The PDK used here is ASAP7 with modified .lib files: the timing, capacitance and power values were changed, while the .lef, .gds and wire RC files are unchanged. All results below are for the modified .lib, and differ from what the original PDK gives.

### src/rtl/dcache_mem_stage_if.sv
// dcache_mem_stage_if
// Backing-memory request/acknowledge bus between the MEM-stage data cache
// (master) and main memory (slave).
//   bus_req   : request held high until the cycle after bus_ack
//   bus_we    : 1 = write, 0 = read; valid while bus_req = 1
//   bus_addr  : word-aligned byte address
//   bus_wdata : store data
//   bus_ack   : one-cycle completion pulse from memory
//   bus_rdata : read data, valid with bus_ack
interface dcache_mem_stage_if;
  logic        bus_req;
  logic        bus_we;
  logic [31:0] bus_addr;
  logic [31:0] bus_wdata;
  logic        bus_ack;
  logic [31:0] bus_rdata;

  modport master (
    output bus_req, bus_we, bus_addr, bus_wdata,
    input  bus_ack, bus_rdata
  );

  modport slave (
    input  bus_req, bus_we, bus_addr, bus_wdata,
    output bus_ack, bus_rdata
  );
endinterface

### src/rtl/dcache_mem_stage.sv
// dcache_mem_stage
// MEM-stage data cache: direct-mapped, one word per line, write-through,
// no-write-allocate. hit=1 lets the EX/MEM register advance, hit=0 stalls it.
// Ports:
//   clk, rst_n       : clock, synchronous active-low reset
//   mem_read         : load request
//   mem_write        : store request (wins when both are set)
//   addr, wdata      : byte address (addr[1:0] ignored), store data
//   rdata, hit       : load data, access complete / no access
//   bus              : backing-memory req/ack bus (master side)
// Optional (define DCACHE_STATS_EN):
//   stat_hits, stat_misses : saturating read-hit / read-miss counters
//
// state | meaning
// IDLE  | lookup; read hits answer in the same cycle
// FETCH | read miss, waiting for bus_ack to fill the line
// WRITE | store written through to memory, waiting for bus_ack
// DONE  | one-cycle completion, hit=1
module dcache_mem_stage #(
  parameter int INDEX_BITS = 4
) (
  input  logic                clk,
  input  logic                rst_n,
  input  logic                mem_read,
  input  logic                mem_write,
  input  logic [31:0]         addr,
  input  logic [31:0]         wdata,
  output logic [31:0]         rdata,
  output logic                hit,
  dcache_mem_stage_if.master  bus
`ifdef DCACHE_STATS_EN
  ,
  output logic [31:0]         stat_hits,
  output logic [31:0]         stat_misses
`endif
);

  localparam int LINES = 1 << INDEX_BITS;
  localparam int TAG_W = 30 - INDEX_BITS;

  localparam logic [1:0] ST_IDLE  = 2'd0;
  localparam logic [1:0] ST_FETCH = 2'd1;
  localparam logic [1:0] ST_WRITE = 2'd2;
  localparam logic [1:0] ST_DONE  = 2'd3;

  logic [1:0]            state;
  logic [LINES-1:0]      valid_q;
  logic [TAG_W-1:0]      tag_q  [LINES];
  logic [31:0]           data_q [LINES];

  // High for the single cycle following reset: hit is held at 1 and no
  // request is accepted while the pipeline comes out of reset.
  logic                  rst_hold_q;
  logic                  op_write_q;
  logic [31:0]           capture_q;
  logic                  bus_req_q;
  logic                  bus_we_q;
  logic [31:0]           bus_addr_q;
  logic [31:0]           bus_wdata_q;

  logic [INDEX_BITS-1:0] idx;
  logic [TAG_W-1:0]      tag;
  logic [INDEX_BITS-1:0] fill_idx;
  logic [TAG_W-1:0]      fill_tag;
  logic                  lookup_hit;
  logic                  is_read;
  logic                  accept;
  logic                  start_fetch;
  logic                  start_write;
  logic                  fill_en;
  logic                  upd_en;
  logic                  unused_addr;

  assign idx         = addr[INDEX_BITS+1:2];
  assign tag         = addr[31:INDEX_BITS+2];
  assign fill_idx    = bus_addr_q[INDEX_BITS+1:2];
  assign fill_tag    = bus_addr_q[31:INDEX_BITS+2];
  assign unused_addr = ^addr[1:0];

  assign lookup_hit  = valid_q[idx] && (tag_q[idx] == tag);
  assign is_read     = mem_read && !mem_write;
  assign accept      = (state == ST_IDLE) && !rst_hold_q;
  assign start_fetch = accept && is_read && !lookup_hit;
  assign start_write = accept && mem_write;
  assign fill_en     = rst_n && (state == ST_FETCH) && bus.bus_ack;
  assign upd_en      = rst_n && start_write && lookup_hit;

  always_comb begin
    hit   = 1'b0;
    rdata = 32'd0;
    if (!rst_n || rst_hold_q) begin
      hit = 1'b1;
    end else begin
      case (state)
        ST_IDLE: begin
          if (mem_write) begin
            hit = 1'b0;
          end else if (mem_read) begin
            hit   = lookup_hit;
            rdata = lookup_hit ? data_q[idx] : 32'd0;
          end else begin
            hit = 1'b1;
          end
        end
        ST_DONE: begin
          hit   = 1'b1;
          rdata = op_write_q ? 32'd0 : capture_q;
        end
        default: hit = 1'b0;
      endcase
    end
  end

  always_ff @(posedge clk) begin
    if (!rst_n) begin
      state       <= ST_IDLE;
      valid_q     <= '0;
      rst_hold_q  <= 1'b1;
      op_write_q  <= 1'b0;
      capture_q   <= 32'd0;
      bus_req_q   <= 1'b0;
      bus_we_q    <= 1'b0;
      bus_addr_q  <= 32'd0;
      bus_wdata_q <= 32'd0;
    end else begin
      rst_hold_q <= 1'b0;
      case (state)
        ST_IDLE: begin
          if (start_write) begin
            state       <= ST_WRITE;
            op_write_q  <= 1'b1;
            bus_req_q   <= 1'b1;
            bus_we_q    <= 1'b1;
            bus_addr_q  <= {addr[31:2], 2'b00};
            bus_wdata_q <= wdata;
          end else if (start_fetch) begin
            state      <= ST_FETCH;
            op_write_q <= 1'b0;
            bus_req_q  <= 1'b1;
            bus_we_q   <= 1'b0;
            bus_addr_q <= {addr[31:2], 2'b00};
          end
        end
        ST_FETCH: begin
          if (bus.bus_ack) begin
            valid_q[fill_idx] <= 1'b1;
            capture_q         <= bus.bus_rdata;
            bus_req_q         <= 1'b0;
            bus_we_q          <= 1'b0;
            state             <= ST_DONE;
          end
        end
        ST_WRITE: begin
          if (bus.bus_ack) begin
            bus_req_q <= 1'b0;
            bus_we_q  <= 1'b0;
            state     <= ST_DONE;
          end
        end
        default: state <= ST_IDLE;
      endcase
    end
  end

  // Tag/data arrays carry no reset; valid_q alone qualifies them.
  always_ff @(posedge clk) begin
    if (fill_en) begin
      tag_q[fill_idx]  <= fill_tag;
      data_q[fill_idx] <= bus.bus_rdata;
    end else if (upd_en) begin
      data_q[idx] <= wdata;
    end
  end

  assign bus.bus_req   = bus_req_q;
  assign bus.bus_we    = bus_we_q;
  assign bus.bus_addr  = bus_addr_q;
  assign bus.bus_wdata = bus_wdata_q;

`ifdef DCACHE_STATS_EN
  logic read_hit;
  assign read_hit = accept && is_read && lookup_hit;

  always_ff @(posedge clk) begin
    if (!rst_n) begin
      stat_hits   <= 32'd0;
      stat_misses <= 32'd0;
    end else begin
      if (read_hit && (stat_hits != 32'hFFFF_FFFF))
        stat_hits <= stat_hits + 32'd1;
      if (start_fetch && (stat_misses != 32'hFFFF_FFFF))
        stat_misses <= stat_misses + 32'd1;
    end
  end
`endif

endmodule

### src/flat_wrapper.sv
// flat-port wrapper written by rule: the top's interface ports become plain ports
module dcache_mem_stage_flat 
#(
  parameter int INDEX_BITS = 4
)
  (clk, rst_n, mem_read, mem_write, addr, wdata, rdata, hit, bus_bus_req, bus_bus_we, bus_bus_addr, bus_bus_wdata, bus_bus_ack, bus_bus_rdata);
  dcache_mem_stage_if bus_i ();
  input  logic clk;
  input  logic rst_n;
  input  logic mem_read;
  input  logic mem_write;
  input  logic [31:0] addr;
  input  logic [31:0] wdata;
  output logic [31:0] rdata;
  output logic hit;
  output wire logic [$bits(bus_i.bus_req)-1:0] bus_bus_req;
  output wire logic [$bits(bus_i.bus_we)-1:0] bus_bus_we;
  output wire logic [$bits(bus_i.bus_addr)-1:0] bus_bus_addr;
  output wire logic [$bits(bus_i.bus_wdata)-1:0] bus_bus_wdata;
  input wire logic [$bits(bus_i.bus_ack)-1:0] bus_bus_ack;
  input wire logic [$bits(bus_i.bus_rdata)-1:0] bus_bus_rdata;
  assign bus_bus_req = bus_i.bus_req;
  assign bus_bus_we = bus_i.bus_we;
  assign bus_bus_addr = bus_i.bus_addr;
  assign bus_bus_wdata = bus_i.bus_wdata;
  assign bus_i.bus_ack = bus_bus_ack;
  assign bus_i.bus_rdata = bus_bus_rdata;
  dcache_mem_stage #(.INDEX_BITS(INDEX_BITS)) u_core (.clk(clk), .rst_n(rst_n), .mem_read(mem_read), .mem_write(mem_write), .addr(addr), .wdata(wdata), .rdata(rdata), .hit(hit), .bus(bus_i));
endmodule
### config.mk
export PLATFORM = asap7
export DESIGN_NAME = dcache_mem_stage_flat
export DESIGN_NICKNAME = d
export VERILOG_FILES = /design/src/rtl/dcache_mem_stage_if.sv /design/src/rtl/dcache_mem_stage.sv /design/src/flat_wrapper.sv
export SDC_FILE = /design/constraint.sdc
export NUM_CORES = 1
export LEC_CHECK = 0
export ABC_AREA = 1
export BC_NLDM_LIB_FILES = /design/modified/asap7sc7p5t_AO_RVT_FF_nldm_211120.lib /design/modified/asap7sc7p5t_INVBUF_RVT_FF_nldm_220122.lib /design/modified/asap7sc7p5t_OA_RVT_FF_nldm_211120.lib /design/modified/asap7sc7p5t_SIMPLE_RVT_FF_nldm_211120.lib /design/modified/asap7sc7p5t_SEQ_RVT_FF_nldm_220123.lib
export BUFFER_PORTS_ARGS = -buffer_cell BUFx2_ASAP7_75t_R
export CAP_MARGIN = 40
export CORE_MARGIN = 1
export CORE_UTILIZATION = 61
export CORNER = BC
export CTS_CLUSTER_SIZE = 40
export DETAILED_ROUTE_END_ITERATION = 16
export PLACE_DENSITY = 0.81
export SLEW_MARGIN = 20
export SYNTH_ARGS = -nofsm -noshare
export SYNTH_HDL_FRONTEND = slang
export SYNTH_SLANG_ARGS = --single-unit
### constraint.sdc
# times in ps, capacitances in fF
create_clock -name clk -period 1200 [get_ports clk]
set_clock_uncertainty 5 [all_clocks]
set_input_delay 240 -clock clk [delete_from_list [all_inputs] [get_ports clk]]
set_output_delay 240 -clock clk [all_outputs]
set_load 2 [all_outputs]
### asap7_excerpts/config.mk
# Excerpt of asap7/config.mk
# The design's config.mk overrides what is set with ?=.
export DONT_USE_CELLS          = *x1p*_ASAP7* *xp*_ASAP7*
export DONT_USE_CELLS          += SDF* ICG*
export IO_PLACER_H             ?= M4
export IO_PLACER_V             ?= M5
export MIN_ROUTING_LAYER       ?= M2
export MIN_CLK_ROUTING_LAYER   ?= M4
export MAX_ROUTING_LAYER       ?= M7
### asap7_excerpts/tech.lef
# Excerpt of asap7/lef/asap7_tech_1x_201209.lef
LAYER M1
  TYPE ROUTING ;
  DIRECTION VERTICAL ;
  PITCH 0.036 ;
  WIDTH 0.018 ;
END M1
LAYER M2
  TYPE ROUTING ;
  DIRECTION HORIZONTAL ;
  WIDTH 0.018 ;
  PITCH 0.045 0.036 ;
END M2
LAYER M3
  TYPE ROUTING ;
  DIRECTION VERTICAL ;
  PITCH 0.036 ;
  WIDTH 0.018 ;
END M3
LAYER M4
  TYPE ROUTING ;
  DIRECTION HORIZONTAL ;
  PITCH 0.048 ;
  WIDTH 0.024 ;
END M4
LAYER M5
  TYPE ROUTING ;
  DIRECTION VERTICAL ;
  PITCH 0.048 ;
  WIDTH 0.024 ;
END M5
LAYER M6
  TYPE ROUTING ;
  DIRECTION HORIZONTAL ;
  PITCH 0.064 ;
  WIDTH 0.032 ;
END M6
LAYER M7
  TYPE ROUTING ;
  DIRECTION VERTICAL ;
  PITCH 0.064 ;
  WIDTH 0.032 ;
  TYPE ROUTING ;
  DIRECTION VERTICAL ;
END M7
# Excerpt of asap7/lef/asap7sc7p5t_28_R_1x_220121a.lef
SITE asap7sc7p5t
  CLASS CORE ;
  SIZE 0.054 BY 0.270 ;
END asap7sc7p5t
### asap7_excerpts/setRC.tcl
# Excerpt of asap7/setRC.tcl
# Resistance in kohm and capacitance in fF, per um of wire. Final timing uses extracted values instead.
set_layer_rc -layer M2 -resistance 4.62311E-02 -capacitance 1.84542E-01
set_layer_rc -layer M3 -resistance 3.63251E-02 -capacitance 1.53955E-01
set_layer_rc -layer M4 -resistance 2.03083E-02 -capacitance 1.89434E-01
set_layer_rc -layer M5 -resistance 1.93005E-02 -capacitance 1.71593E-01
set_layer_rc -layer M6 -resistance 1.18619E-02 -capacitance 1.76146E-01
set_layer_rc -layer M7 -resistance 1.25311E-02 -capacitance 1.47030E-01
set_wire_rc -signal -resistance 3.23151E-02 -capacitance 1.73323E-01
set_wire_rc -clock -resistance 5.13971E-02 -capacitance 1.44549E-01
### asap7_excerpts/modified/cells.lib
/* modified .lib: these are not the original PDK's values */
/* An excerpt, not the whole library; the values are the modified ones that the flow read. It holds,
   for a selection of cell families, the type with the most instances after synthesis. Some cells of
   the worst setup path after layout are included. Some of that path's arcs have their delay table,
   with only the index points near the path's slews and loads. Where several tables fit an arc's
   edges, the slowest sets its delay; tables that set no delay on this path are left out. Further
   tables are examples, with their first few index points only. All files have the units and
   conditions of the first. Other cells, attributes and tables are omitted. */
/* /design/modified/asap7sc7p5t_AO_RVT_FF_nldm_211120.lib (modified) */
library (asap7sc7p5t_AO_RVT_FF_nldm_211120) {
  delay_model : table_lookup;
  capacitive_load_unit (1,ff);
  leakage_power_unit : "1pW";
  time_unit : "1ps";
  voltage_unit : "1V";
  nom_voltage : 0.77;
  lu_table_template (delay_template_7x7_x1) {
    variable_1 : input_net_transition;
    variable_2 : total_output_net_capacitance;
  }
  power_lut_template (power_template_7x7_x1) {
    variable_1 : input_transition_time;
    variable_2 : total_output_net_capacitance;
  }
  cell (AOI21x1_ASAP7_75t_R) {
    area : 0.11664;
    leakage_power () {
      value : 86.4481;
    }
    pin (Y) {
      direction : output;
      function : "(!A1 * !B) + (!A2 * !B)";
      internal_power () {
        related_pin : "B";
        when : "(!A1 * !A2)";
        rise_power (power_template_7x7_x1) {
          index_1 ("5, 10");
          index_2 ("0.36, 0.72, 1.44");
          values ( \
            "0.444976, 0.451527, 0.458336", \
            "0.437488, 0.441122, 0.447534" \
          );
        }
      }
    }
    pin (A1) {
      direction : input;
      capacitance : 1.10341;
    }
    pin (A2) {
      direction : input;
      capacitance : 0.969895;
    }
    pin (B) {
      direction : input;
      capacitance : 1.10504;
    }
  }
  cell (AOI22x1_ASAP7_75t_R) {
    area : 0.1458;
    pin (Y) {
      direction : output;
      function : "(!A1 * !B1) + (!A1 * !B2) + (!A2 * !B1) + (!A2 * !B2)";
      timing () {
        related_pin : "A1";
        timing_sense : negative_unate;
        timing_type : combinational;
        when : "(A2 * !B1 * B2)";
        cell_rise (delay_template_7x7_x1) {
          index_1 ("10, 20, 40");
          index_2 ("1.44, 2.88");
          values ( \
            "10.6239, 13.8273", \
            "13.2803, 16.4733", \
            "17.2157, 21.345" \
          );
        }
      }
    }
    pin (A1) {
      direction : input;
      capacitance : 1.06703;
    }
    pin (A2) {
      direction : input;
      capacitance : 1.18811;
    }
    pin (B1) {
      direction : input;
      capacitance : 0.981839;
    }
    pin (B2) {
      direction : input;
      capacitance : 1.11122;
    }
  }
}
/* /design/modified/asap7sc7p5t_INVBUF_RVT_FF_nldm_220122.lib (modified) */
library (asap7sc7p5t_INVBUF_RVT_FF_nldm_211120) {
  lu_table_template (delay_template_7x7_x1) {
    variable_1 : input_net_transition;
    variable_2 : total_output_net_capacitance;
  }
  cell (BUFx2_ASAP7_75t_R) {
    area : 0.0729;
    leakage_power () {
      value : 74.8016;
    }
    pin (Y) {
      direction : output;
      function : "A";
    }
    pin (A) {
      direction : input;
      capacitance : 0.559731;
    }
  }
  cell (BUFx3_ASAP7_75t_R) {
    area : 0.08748;
    pin (Y) {
      direction : output;
      function : "A";
      timing () {
        related_pin : "A";
        timing_sense : positive_unate;
        timing_type : combinational;
        cell_fall (delay_template_7x7_x1) {
          index_1 ("160, 320");
          index_2 ("23.04, 46.08");
          values ( \
            "69.1696, 90.9017", \
            "86.639, 108.407" \
          );
        }
      }
    }
    pin (A) {
      direction : input;
      capacitance : 0.672708;
    }
  }
  cell (INVx1_ASAP7_75t_R) {
    area : 0.04374;
    leakage_power () {
      value : 32.9424;
    }
    pin (Y) {
      direction : output;
      function : "!A";
      timing () {
        related_pin : "A";
        timing_sense : negative_unate;
        timing_type : combinational;
        cell_fall (delay_template_7x7_x1) {
          index_1 ("20, 40, 80");
          index_2 ("0.72, 1.44, 2.88");
          values ( \
            "6.77167, 9.24578, 13.0666", \
            "8.50943, 11.8452, 17.0118", \
            "10.5616, 15.0377, 21.8591" \
          );
        }
      }
    }
    pin (A) {
      direction : input;
      capacitance : 0.711065;
    }
  }
}
/* /design/modified/asap7sc7p5t_OA_RVT_FF_nldm_211120.lib (modified) */
library (asap7sc7p5t_OA_RVT_FF_nldm_211120) {
  lu_table_template (delay_template_7x7_x1) {
    variable_1 : input_net_transition;
    variable_2 : total_output_net_capacitance;
  }
  power_lut_template (power_template_7x7_x1) {
    variable_1 : input_transition_time;
    variable_2 : total_output_net_capacitance;
  }
  cell (OA21x2_ASAP7_75t_R) {
    area : 0.10206;
    leakage_power () {
      value : 84.059;
    }
    pin (Y) {
      direction : output;
      function : "(A1 * B) + (A2 * B)";
      timing () {
        related_pin : "B";
        timing_sense : positive_unate;
        timing_type : combinational;
        when : "(A1 * A2)";
        cell_fall (delay_template_7x7_x1) {
          index_1 ("10, 20");
          index_2 ("1.44, 2.88");
          values ( \
            "16.1141, 18.4604", \
            "19.5997, 21.9884" \
          );
        }
      }
      internal_power () {
        related_pin : "B";
        when : "(!A1 * A2)";
        rise_power (power_template_7x7_x1) {
          index_1 ("5, 10, 20");
          index_2 ("1.44, 2.88, 5.76");
          values ( \
            "0.194568, 0.203572, 0.213606", \
            "0.189281, 0.197688, 0.208255", \
            "0.185019, 0.191035, 0.19474" \
          );
        }
      }
    }
    pin (A1) {
      direction : input;
      capacitance : 0.562705;
    }
    pin (A2) {
      direction : input;
      capacitance : 0.590126;
    }
    pin (B) {
      direction : input;
      capacitance : 0.579052;
    }
  }
}
/* /design/modified/asap7sc7p5t_SIMPLE_RVT_FF_nldm_211120.lib (modified) */
library (asap7sc7p5t_SIMPLE_RVT_FF_nldm_250407) {
  lu_table_template (delay_template_7x7) {
    variable_1 : input_net_transition;
    variable_2 : total_output_net_capacitance;
  }
  cell (AND3x1_ASAP7_75t_R) {
    area : 0.08748;
    cell_leakage_power : 45.1376;
    leakage_power () {
      value : 45.1376;
    }
    pin (Y) {
      direction : output;
      function : "(A * B * C)";
      timing () {
        related_pin : "A";
        timing_sense : positive_unate;
        timing_type : combinational;
        cell_rise (delay_template_7x7) {
          index_1 ("5, 10");
          index_2 ("0.72, 1.44, 2.88");
          values ( \
            "14.5913, 16.9628, 21.0122", \
            "15.7546, 18.1128, 22.156" \
          );
        }
      }
    }
    pin (A) {
      direction : input;
      capacitance : 0.731721;
    }
    pin (B) {
      direction : input;
      capacitance : 0.685941;
    }
    pin (C) {
      direction : input;
      capacitance : 0.722867;
    }
  }
  cell (NAND2x1_ASAP7_75t_R) {
    area : 0.08748;
    cell_leakage_power : 88.3576;
    leakage_power () {
      value : 88.3576;
    }
    pin (Y) {
      direction : output;
      function : "(!A) + (!B)";
      timing () {
        related_pin : "A";
        timing_sense : negative_unate;
        timing_type : combinational;
        cell_rise (delay_template_7x7) {
          index_1 ("5, 10");
          index_2 ("0.72, 1.44, 2.88");
          values ( \
            "9.53858, 12.0014, 16.7886", \
            "11.5546, 14.0321, 18.852" \
          );
        }
      }
    }
    pin (A) {
      direction : input;
      capacitance : 1.38109;
    }
    pin (B) {
      direction : input;
      capacitance : 1.3831;
    }
  }
  cell (NOR2x1_ASAP7_75t_R) {
    area : 0.08748;
    cell_leakage_power : 48.1665;
    leakage_power () {
      value : 48.1665;
    }
    pin (Y) {
      direction : output;
      function : "(!A * !B)";
      timing () {
        related_pin : "B";
        timing_sense : negative_unate;
        timing_type : combinational;
        cell_fall (delay_template_7x7) {
          index_1 ("10, 20, 40");
          index_2 ("0.72, 1.44");
          values ( \
            "6.31343, 8.07436", \
            "7.84116, 10.1696", \
            "9.89342, 12.92" \
          );
        }
      }
    }
    pin (A) {
      direction : input;
      capacitance : 1.37269;
    }
    pin (B) {
      direction : input;
      capacitance : 1.39128;
    }
  }
  cell (OR3x1_ASAP7_75t_R) {
    area : 0.08748;
    cell_leakage_power : 61.1576;
    leakage_power () {
      value : 61.1576;
    }
    pin (Y) {
      direction : output;
      function : "(A) + (B) + (C)";
      timing () {
        related_pin : "A";
        timing_sense : positive_unate;
        timing_type : combinational;
        cell_rise (delay_template_7x7) {
          index_1 ("5, 10, 20");
          index_2 ("0.72, 1.44");
          values ( \
            "11.5832, 13.9967", \
            "13.215, 15.6315", \
            "15.4438, 17.8951" \
          );
        }
      }
    }
    pin (A) {
      direction : input;
      capacitance : 0.712528;
    }
    pin (B) {
      direction : input;
      capacitance : 0.668374;
    }
    pin (C) {
      direction : input;
      capacitance : 0.704432;
    }
  }
  cell (TIELOx1_ASAP7_75t_R) {
    area : 0.04374;
    cell_leakage_power : 1.2354;
    leakage_power () {
      value : 1.2354;
    }
    pin (L) {
      direction : output;
      function : "0";
    }
  }
  cell (XOR2x2_ASAP7_75t_R) {
    area : 0.16038;
    cell_leakage_power : 148.257;
    leakage_power () {
      value : 148.257;
    }
    pin (Y) {
      direction : output;
      function : "(A * !B) + (!A * B)";
      timing () {
        related_pin : "A";
        timing_sense : non_unate;
        timing_type : combinational;
        cell_rise (delay_template_7x7) {
          index_1 ("5, 10");
          index_2 ("1.44, 2.88, 5.76");
          values ( \
            "20.6544, 22.966, 26.901", \
            "21.9664, 24.2817, 28.2159" \
          );
        }
      }
    }
    pin (A) {
      direction : input;
      capacitance : 1.12528;
    }
    pin (B) {
      direction : input;
      capacitance : 1.22237;
    }
  }
}
/* /design/modified/asap7sc7p5t_SEQ_RVT_FF_nldm_220123.lib (modified) */
library (asap7sc7p5t_SEQ_RVT_FF_nldm_220123) {
  lu_table_template (delay_template_7x7) {
    variable_1 : input_net_transition;
    variable_2 : total_output_net_capacitance;
  }
  power_lut_template (passive_power_template_7x1) {
    variable_1 : input_transition_time;
  }
  cell (DFFHQNx1_ASAP7_75t_R) {
    area : 0.2916;
    leakage_power () {
      value : 147.684;
    }
    pin (QN) {
      direction : output;
      function : "IQN";
      timing () {
        related_pin : "CLK";
        timing_sense : non_unate;
        timing_type : rising_edge;
        cell_rise (delay_template_7x7) {
          index_1 ("5, 10, 20");
          index_2 ("0.72, 1.44, 2.88");
          values ( \
            "29.3668, 32.265, 37.0036", \
            "30.7352, 33.5988, 38.3428", \
            "32.9658, 35.8657, 40.6035" \
          );
        }
      }
    }
    pin (CLK) {
      direction : input;
      capacitance : 0.563771;
      internal_power () {
        when : "(!D * !QN)";
        fall_power (passive_power_template_7x1) {
          index_1 ("5, 10");
          values ( \
            "1.08761, 1.07883" \
          );
        }
      }
    }
    pin (D) {
      direction : input;
      capacitance : 0.671058;
    }
    ff (IQN,IQNN) {
      clocked_on : "CLK";
      next_state : "!D";
    }
  }
}
The following results are with the modified .lib, not the original.
---- Use of the excerpt's cells after synthesis ----
instances and area
  cell                           count  total area (um^2)
  AOI21x1                        1448   168.895
  DFFHQNx1                       1044   304.430
  INVx1                          1029   45.008
  OA21x2                         680    69.401
  BUFx2                          437    31.857
  NOR2x1                         412    36.042
  AND3x1                         284    24.844
  NAND2x1                        192    16.796
  BUFx3                          114    9.973
  AOI22x1                        90     13.122
  OR3x1                          27     2.362
  XOR2x2                         9      1.443
  TIELOx1                        1      0.044
  types not in the excerpt (20)  819    81.794
  total                          6586   806.012

---- Slew, load and delay along the final worst setup path ----
With extracted wires. A load is pins plus wire; the timer also models wire resistance, so a delay can differ from the table's value at that load.
launch
  path kind ............................... input to output
  arrival at the input port ............... 240.0 ps
arcs
  cell     timing arc  transitions  wire delay to the input (ps)  input slew (ps)  load capacitance (fF)  cell delay (ps)
  BUFx8    A->Y        rise->rise   0.1                           0.2              53.90                  34.6
  INVx11   A->Y        rise->fall   17.4                          82.5             9.71                   11.1
  BUFx24   A->Y        fall->fall   0.5                           19.2             7.95                   27.2
  BUFx16f  A->Y        fall->fall   3.3                           14.2             101.10                 25.2
  BUFx3    A->Y        fall->fall   104.8                         329.7            39.57                  91.4
  BUFx6f   A->Y        fall->fall   19.2                          114.6            90.04                  52.4
  OA21x2   A1->Y       fall->fall   61.3                          208.8            0.63                   43.9
  OA21x2   B->Y        fall->fall   0.0                           11.6             0.64                   15.4
  OA21x2   A1->Y       fall->fall   0.0                           11.2             0.61                   19.2
  AO21x1   B->Y        fall->fall   0.0                           8.7              2.00                   16.6
  AOI22x1  A1->Y       fall->rise   0.4                           13.2             1.46                   11.5
  INVx1    A->Y        rise->fall   0.2                           33.5             1.42                   10.8
  AOI22x1  A2->Y       fall->rise   0.1                           13.5             1.78                   11.7
  NOR2x1   B->Y        rise->fall   0.2                           32.2             0.86                   9.6
  BUFx2    A->Y        fall->fall   0.1                           31.2             2.34                   27.0
end of the path
  arrival time ............................ 855.7 ps
  required time ........................... 955.0 ps
  path slack .............................. 99.3 ps

The following results are with the modified .lib, not the original.
==> summary.md <==
| Metric | Value |
|---|---|
| Status | `finished with violations` |
| Failing checks | `max-slew violations` |
| Synthesized area | `806 um2` |
| Clock root buffer | `BUFx8` |
| Combinational fraction of design power | `23.0%` |
| Async SR Flop Fraction | `0%` |
| First-pass GRT wire length | `28.4 mm` |
| Sequential area share after synthesis | `37.8%` |
| Final period util | `91.7%` |
| R2R cell count | `18` |
| Internal reg-to-reg setup slack | `687 ps` |
| Hold Path Class | `reg -> reg` |
| Resize count post-CTS | `0` |
| Synth Instances | `6586` |
| GRT overflow | `0` |
| Cts hold-fix bufs | `0` |
| WL M3 | `8.81 mm` |
| Antenna-violating nets left | `0` |
| Initial DRC count | `1070` |
| Most frequent cells in the layout | `1448 x AOI21x1, 1044 x DFFHQNx1, 1026 x INVx1` |
| Final TNS setup | `0 ps` |
| Worst setup path class | `in -> out` |
| Hold depth | `1` |
| Row count | `134` |
| Final Power | `5140 uW` |
| Setup violations, final | `0` |
| Top layer in use | `M7` |
| Net total in the final layout | `6440` |
| Psw | `1290 uW` |
| Per-cell routed wire length | `2.83 um` |
| Core area | `0.00131 mm2` |
| Gp weighted congestion | `0.577` |
| Die area | `0.00147 mm2` |
| Total detailed-routing wirelength | `19.0 mm` |
| Max frequency | `908 MHz` |
| Synth warn | `1` |
| Share of cells above drive strength 1 | `18.4%` |
| Worst-margin pin slew | `335 ps` |
| Post-layout min period | `1101 ps` |
| Post-placement cell count | `6614` |
| Most common cell after layout, fill and taps aside | `AOI21x1` |
| Max-cap viol count | `0` |
| Post-Layout Cell Count | `6718` |
| Worst Path Max Fanout | `103` |
| Drt first pass iters | `4` |
| CP startpoint | `addr[2]` |
| Boundary Pins | `200` |
| Die width | `38.4 um` |
| Switching share of power | `25.1%` |
| Num CTS Buffers | `54` |
| Pint | `3850 uW` |
| DR WL M4 | `3.46 mm` |
| Critical path arrival | `856 ps` |
| Area Growth Syn to Fin | `1.97%` |
| Critical path endpoint category | `output pin` |
| Pin count of the biggest net entering global routing | `104` |
| Sequential power share | `55.5%` |
| Clk pwr share | `21.5%` |
| Worst path required time | `955 ps` |
| H-tree levels | `2` |
| Syn Area/Cell | `0.122 um2` |
| Slew headroom | `-4.78%` |
| RSZ-0062 raised after global routing | `false` |
| Worst IR Drop VDD | `0.00224 V` |
| Yosys top cell area share | `37.8%` |
| Port buffer count | `195` |
| Worst skew pair latency | `107 ps` |
| Vias | `57.2k` |
| Post-route DRC | `0` |
| Seq cells post-synth | `1044` |
| Cell Pwr Density | `6260 mW/mm2` |
| Reg2Reg Capture Point | `u_core.data_q[10][7]` |
| WL M2 | `6.42 mm` |
| Clk sinks | `1044` |
| Final hold vios | `0` |
| Synth unique cells | `33` |
| Area contributors post-synth | `DFFHQNx1 38%, AOI21x1 21%, OA21x2 8.6%` |
| CP startpoint kind | `input port` |
| Leak Pwr | `0.488 uW` |
| Tot GR Track Use | `15.1%` |
| Via density | `8.52` |
| Die Height | `38.4 um` |
| Max Slew Vio Count | `16` |
| Ant diodes | `0` |
| Setup bufs post-CTS | `0` |
| Vias in the first global route | `49.9k` |
| Main synth FF type | `DFFHQNx1` |
| Leading area contributor after synthesis | `DFFHQNx1` |
| Initial Util | `61.4%` |
| Reg-to-reg startpoint | `u_core.tag_q[14][22]` |
| Min-delay src | `u_core.valid_q[12]` |
| Reg clk slew, reported paths | `18 ps` |
| CTS tree | `built` |
| Clock Tree Buf Depth | `3` |
| Post-DP HPWL | `11.7 mm` |
| WHS Endpoint | `u_core.valid_q[12]` |
-- worst max path at each step --
stage	endpoint	cells after the start
global route	rdata[12]	15
finish	rdata[15]	15
detailed placement	rdata[16]	14
global placement	rdata[10]	19
floorplan	rdata[10]	18
CTS	rdata[16]	14
-- critical path, cell delays in order --
cell and delay, ps:
BUFx8 35, INVx11 11, BUFx24 27, BUFx16f 25
BUFx3 91, BUFx6f 52, OA21x2 44, OA21x2 15
OA21x2 19, AO21x1 17, AOI22x1 11, INVx1 11
AOI22x1 12, NOR2x1 10, BUFx2 27
-- flip-flops by register name (all words and copies together) (netlist names) --
register,cells
u_core.op_write_q,1
u_core.tag_q,416
u_core.bus.bus_we,1
u_core.rst_hold_q,1
u_core.bus.bus_addr,30
u_core.data_q,512
u_core.valid_q,16
u_core.capture_q,32
u_core.bus.bus_req,1
u_core.bus.bus_wdata,32
u_core.state,2
-- cells by family (layout without fill, tap and decap cells) --
logic type	Yosys count	after routing	synth area share (%)
buffers and inverters	1645	1440	11.9
flip-flops	1044	1044	37.8
AO/OA/AOI/OAI	2902	2902	39.4
AND/OR/NAND/NOR	983	983	10.7
other	1	2	0.00543
XOR/XNOR	11	11	0.219
-- final cells by class --
| type | count | area, um2 |
|---|---|---|
| Clock buffer | 68 | 18.4 |
| Clock inverter | 31 | 2.57 |
| Fill cell | 6534 | 491 |
| Inverter | 1034 | 45.5 |
| Multi-Input combinational cell | 3896 | 406 |
| Sequential cell | 1044 | 304 |
| Tap cell | 336 | 9.80 |
| Tie cell | 2 | 0.0875 |
| Timing Repair Buffer | 307 | 35.0 |
-- power by group through the flow --
stage	combinational, uW	clock (uW)	sequential (uW)
after global routing	1230	1140	2870
after floorplan	1080	0	2910
after global placement	1140	0	2940
after detailed placement	1170	0	2940
final	1180	1110	2860
after CTS	1170	1100	2860
-- routing by layer --
metal  up-vias  GRT usage [%]
M7           -         0.0525
M6           8              0
M5          15           1.64
M4         303           5.25
M3        4543           29.8
M2       31344           37.3
M1       20996              -
-- per-stage QoR --
step	util (%)	hold WS (ps)	worst slack [ps]	area (um2)
finish	62.6	28.2	99.3	822
global route	62.6	28.9	130	822
CTS	62.5	28.4	229	820
detailed placement	60.9	28.2	233	799
global placement	60.0	27.8	195	788
floorplan	-	27.1	416	806
-- synth_stat cells (all sizes together) (2+ instances only) --
| master | count |
|---|---|
| BUF | 611 |
| AND4 | 5 |
| OR3 | 27 |
| AOI221 | 5 |
| XOR2 | 9 |
| OA21 | 680 |
| NAND2 | 194 |
| INV | 1034 |
| AOI22 | 90 |
| OAI21 | 160 |
| AOI21 | 1448 |
| AND3 | 286 |
| AND2 | 53 |
| AO221 | 3 |
| AO21 | 509 |
| AOI211 | 7 |
| NOR2 | 417 |
| DFFHQN | 1044 |
| XNOR2 | 2 |
No activity file was read; power rests on OpenSTA's default activity.
